==> config.mk <==
export PLATFORM = ihp-sg13g2
export DESIGN_NAME = exc_arbiter
export DESIGN_NICKNAME = d
export VERILOG_FILES = /design/src/rtl/exc_arbiter.sv
export SDC_FILE = /design/constraint.sdc
export NUM_CORES = 1
export LEC_CHECK = 0
export BUFFER_PORTS_ARGS = -buffer_cell sg13g2_buf_2
export CORE_ASPECT_RATIO = 0.75
export CORE_MARGIN = 20
export CORE_UTILIZATION = 51
export CTS_CLUSTER_SIZE = 8
export DETAILED_ROUTE_END_ITERATION = 6
export PLACE_DENSITY = 0.84
export SLEW_MARGIN = 20
export SYNTH_ARGS = -nofsm -noshare
export SYNTH_HDL_FRONTEND = slang
export SYNTH_SLANG_ARGS = --single-unit
==> constraint.sdc <==
create_clock -name clk -period 2.51 [get_ports clk]
set_clock_uncertainty 0.15 [all_clocks]
set_input_delay 0 -clock clk [delete_from_list [all_inputs] [get_ports clk]]
set_output_delay 0 -clock clk [all_outputs]
set_load 0.03 [all_outputs]
==> src/rtl/exc_arbiter.sv <==
// Commit-stage exception arbiter: merges interrupts, synchronous exceptions and ERET into one
// cp0 event, flushes the pipeline and hands fetch a redirect PC over a valid/ready handshake.
module exc_arbiter #(
  parameter logic [31:0] EXC_VECTOR  = 32'hBFC00380,
  parameter int          SYNC_STAGES = 2,
  parameter logic [4:0]  ERET_CODE   = 5'h0e
) (
  input  logic        clk,
  input  logic        resetn,
  input  logic [5:0]  ext_int_in,
  input  logic        m_valid,
  input  logic [31:0] m_pc,
  input  logic        m_is_delay_slot,
  input  logic        m_exc_valid,
  input  logic [4:0]  m_exccode,
  input  logic [31:0] m_badvaddr,
  input  logic        m_is_eret,
  input  logic [7:0]  cause_ip,
  input  logic [7:0]  status_im,
  input  logic        status_ie,
  input  logic        status_exl,
  input  logic [31:0] epc,
  output logic [5:0]  cp0_interrupt,
  output logic        cp0_exception,
  output logic [4:0]  cp0_exccode,
  output logic        cp0_is_delay_slot,
  output logic [31:0] cp0_pc,
  output logic [31:0] cp0_badvaddr,
  output logic        flush,
  output logic        redirect_valid,
  output logic [31:0] redirect_pc,
  input  logic        redirect_ready
);

  typedef enum logic [1:0] {
    IDLE     = 2'd0,
    SIGNAL   = 2'd1,
    REDIRECT = 2'd2
  } state_t;

  state_t      state;
  logic [5:0]  sync_q [SYNC_STAGES];
  logic        int_pending;
  logic        exc_event;
  logic [4:0]  event_code;
  logic [31:0] event_target;

  // Level synchroniser for the asynchronous interrupt lines
  always_ff @(posedge clk or negedge resetn) begin
    if (!resetn) begin
      for (int i = 0; i < SYNC_STAGES; i++) sync_q[i] <= 6'd0;
    end else begin
      sync_q[0] <= ext_int_in;
      for (int i = 1; i < SYNC_STAGES; i++) sync_q[i] <= sync_q[i-1];
    end
  end

  assign cp0_interrupt = sync_q[SYNC_STAGES-1];

  assign int_pending = status_ie & ~status_exl & (|(cause_ip & status_im));
  assign exc_event   = (state == IDLE) & m_valid & (int_pending | m_exc_valid | m_is_eret);
  assign flush       = exc_event | (state != IDLE);

  // Event code and redirect target, interrupt first, then exception, then ERET
  always_comb begin
    event_code   = 5'd0;
    event_target = EXC_VECTOR;
    if (int_pending) begin
      event_code = 5'd0;
    end else if (m_exc_valid) begin
      event_code = m_exccode;
    end else if (m_is_eret) begin
      event_code   = ERET_CODE;
      event_target = epc;
    end else begin
      event_code = 5'd0;
    end
  end

  // Event FSM with registered strobe, sideband and redirect outputs
  always_ff @(posedge clk or negedge resetn) begin
    if (!resetn) begin
      state             <= IDLE;
      cp0_exception     <= 1'b0;
      cp0_exccode       <= 5'd0;
      cp0_is_delay_slot <= 1'b0;
      cp0_pc            <= 32'd0;
      cp0_badvaddr      <= 32'd0;
      redirect_valid    <= 1'b0;
      redirect_pc       <= 32'd0;
    end else begin
      case (state)
        IDLE: begin
          if (exc_event) begin
            state             <= SIGNAL;
            cp0_exception     <= 1'b1;
            cp0_exccode       <= event_code;
            cp0_is_delay_slot <= m_is_delay_slot;
            cp0_pc            <= m_pc;
            cp0_badvaddr      <= m_badvaddr;
            redirect_valid    <= 1'b1;
            redirect_pc       <= event_target;
          end else begin
            cp0_exception <= 1'b0;
          end
        end
        SIGNAL: begin
          cp0_exception <= 1'b0;
          if (redirect_ready) begin
            state          <= IDLE;
            redirect_valid <= 1'b0;
          end else begin
            state <= REDIRECT;
          end
        end
        REDIRECT: begin
          cp0_exception <= 1'b0;
          if (redirect_ready) begin
            state          <= IDLE;
            redirect_valid <= 1'b0;
          end else begin
            state <= REDIRECT;
          end
        end
        default: begin
          state          <= IDLE;
          cp0_exception  <= 1'b0;
          redirect_valid <= 1'b0;
        end
      endcase
    end
  end

endmodule
==> results.sh <==
export IMPL_status="finished, violations left"
export IMPL_violations="max-fanout violations"
export IMPL_fanout_violations=1
export IMPL_maxCapViolCount=0
export IMPL_syn_cell_area_sq_um=8570
export IMPL_syn_nets=482
export IMPL_hpwl_mm=17.4
export IMPL_path_class="reg2reg"
export IMPL_finalCriticalPeriod_ps=2040
export IMPL_antenna_found_initial=0
export IMPL_synthTopCellsByArea="dfrbpq_1, mux2_1, a221oi_1"
export IMPL_postRouteWirelength_mm=31.6
export IMPL_peakVddDrop_v=0.00413
export IMPL_grt_pass1_vias=5146
export IMPL_vias_per_cell=6.40
export IMPL_io_buffers=242
export IMPL_synth_ff_type="dfrbpq_1"
export IMPL_drtIter0Drc=588
export IMPL_rsz0062_at_grt="false"
export IMPL_grt_pass1_wl_mm=44.6
export IMPL_drive_gt1_share_pct=36.6
export IMPL_syn_to_final_growth_pct=70.7
export IMPL_track_usage_pct=14.1
export IMPL_io_pins=243
export IMPL_critPathRequiredTime_ps=2600
export IMPL_std_cell_rows=28
export IMPL_place_congestion=0.628
export IMPL_setup_violations=0
export IMPL_die_area_sq_um=28900
export IMPL_grt_ovfl_total=0
export IMPL_first_pass_iters=5
export IMPL_die_w_microns=190
export IMPL_fmax_mhz=490
export IMPL_startpoint_type="flip-flop"
export IMPL_slew_headroom_pct=82.8
export IMPL_synth_cells=350
export IMPL_insertedDiodeCount=0
export IMPL_taps=0
export IMPL_fin_crit_sh_pct=81.4
export IMPL_post_cts_setup_buffers=0
export IMPL_yosysTopAreaCellShare_pct=67.5
export IMPL_synth_most_common_cell="dfrbpq_1"
export IMPL_vias=5165
export IMPL_worstPathArrival_ps=2140
export IMPL_synth_area_leader_cell="dfrbpq_1"
export IMPL_clock_latency_ps=360
export IMPL_cts_buffers=49
export IMPL_clockBufferDepth=3
export IMPL_cts_root_buf="buf_8"
export IMPL_htreeDepth=5
export IMPL_hold_viol=0
export IMPL_route_detailed_drc=0
export IMPL_initial_utilization_pct=54.2
export IMPL_report_final_slew_viol_count=0
export IMPL_r2r_slack_ps=470
export IMPL_fin_nets=931
export IMPL_hold_class="in2reg"
export IMPL_power_density_nw_per_um2=542
export IMPL_worstPathMaxFanout=8
export IMPL_antenna_left=0
export IMPL_fin_hold_ws_ps=33.2
export IMPL_wl_per_cell_microns=39.2
export IMPL_leakage_nw=272
export IMPL_synth_warnings=1
export IMPL_cts_sinks=118
export IMPL_cts_resized=0
export IMPL_synthTopCellsByCount="dfrbpq_1, mux2_1, inv_1"
export IMPL_synth_distinct_cells=25
export IMPL_die_h_microns=152
export IMPL_ys_ff_latch=118
export IMPL_worst_pin_slew_ps=432
export IMPL_yosysSeqAreaShare_pct=67.5
export IMPL_core_area_sq_um=15800
export IMPL_endpoint_kind="flip-flop"
export IMPL_tns_ps=0
export IMPL_clkSlewWorstSetupHoldPaths_ps=20
export IMPL_grt_max_degree=17
export IMPL_syn_avg_cell_area_sq_um=24.5
export IMPL_cts_tree="built"
-- metal layers --
layer   share of wire, %  vias to the layer above  routed length [microns]  GRT usage, %
Metal5             0.047                        -                       15             0
Metal4               7.4                        6                     2330          1.18
Metal3                40                      356                    12700          19.7
Metal2                52                     2580                    16600          37.9
Metal1                 -                     2223                        -             -
-- cells in the final DEF, fill, tap and decap left out, drive strengths merged --
master         n
buf          336
a221oi        20
inv           59
and3           2
a22oi         19
and2           2
or2            2
nand3          2
dlygate4sd3  139
a21oi          3
nor4           1
dfrbpq       118
o21ai          1
nor2b          1
nor2          10
a21o          21
nor3           3
mux2          65
xnor2          1
nand4          2
-- flip-flops by register name (all words and copies together) (netlist names) --
| signal | count |
|---|---|
| cp0_exccode | 5 |
| cp0_pc | 32 |
| redirect_valid | 1 |
| sync_q | 6 |
| redirect_pc | 32 |
| cp0_is_delay_slot | 1 |
| state | 2 |
| cp0_exception | 1 |
| cp0_interrupt | 6 |
| cp0_badvaddr | 32 |
-- through the flow --
step,util (%),instance area [sq um],std cells,setup slack (ps),total power [mW]
after floorplan,-,8570,350,1240,4.30
after global placement,68.3,10800,609,754,4.90
after detailed placement,68.3,10800,609,618,4.94
after CTS,92.0,14500,802,531,7.78
after global routing,92.6,14600,807,395,8.12
final,92.6,14600,807,467,7.93
-- critical path, cell delays in order (launching register included) --
cell and delay, ps:
dfrbpq_1 220, nor2_2 140, nand4_1 150, a21oi_1 180, buf_1 200, buf_1 180, buf_1 200, a21o_1 150
dlygate4sd3_1 360
-- layout make-up --
class	count	area, sq um
multi-input cells	155	2220
clock buffers	49	1500
repair buffers	426	4790
clock inverters	10	54.4
flip-flops and latches	118	5780
fillers	308	1180
inverters	49	269
-- where the power goes --
group / internal, mW / switching (mW)
registers: 3.21 / 0.243
logic: 0.789 / 1.00
clock network: 1.90 / 0.787
total: 5.90 / 2.03
-- path summary, 6_finish.rpt --
kind / cells after the start / endpoint / start
min reg2reg: 0 / cp0_interrupt[0] / sync_q[6]
max in group asynchronous: 5 / redirect_pc[16] / resetn
min in group asynchronous: 2 / cp0_badvaddr[22] / resetn
max reg2reg: 8 / redirect_pc[4] / state[0]
min: 4 / redirect_pc[25] / epc[25]
max: 8 / redirect_pc[4] / state[0]
-- kinds of logic after synthesis --
| group | count (synthesis) | synth area share (%) |
|---|---|---|
| buffers and inverters | 77 | 6.55 |
| and+or+nand+nor | 25 | 2.63 |
| DFF | 118 | 67.5 |
| xor gates and xnor gates | 1 | 0.169 |
| muxes | 65 | 13.8 |
| AOI/OAI and AO/OA | 64 | 9.40 |
-- timing repair --
action / in CTS / in global routing
hold buffers: 134 / 5
setup endpoints to repair: 0 / 0
endpoints found under the hold margin: 125 / 19
(Power assumes the default switching activity.)
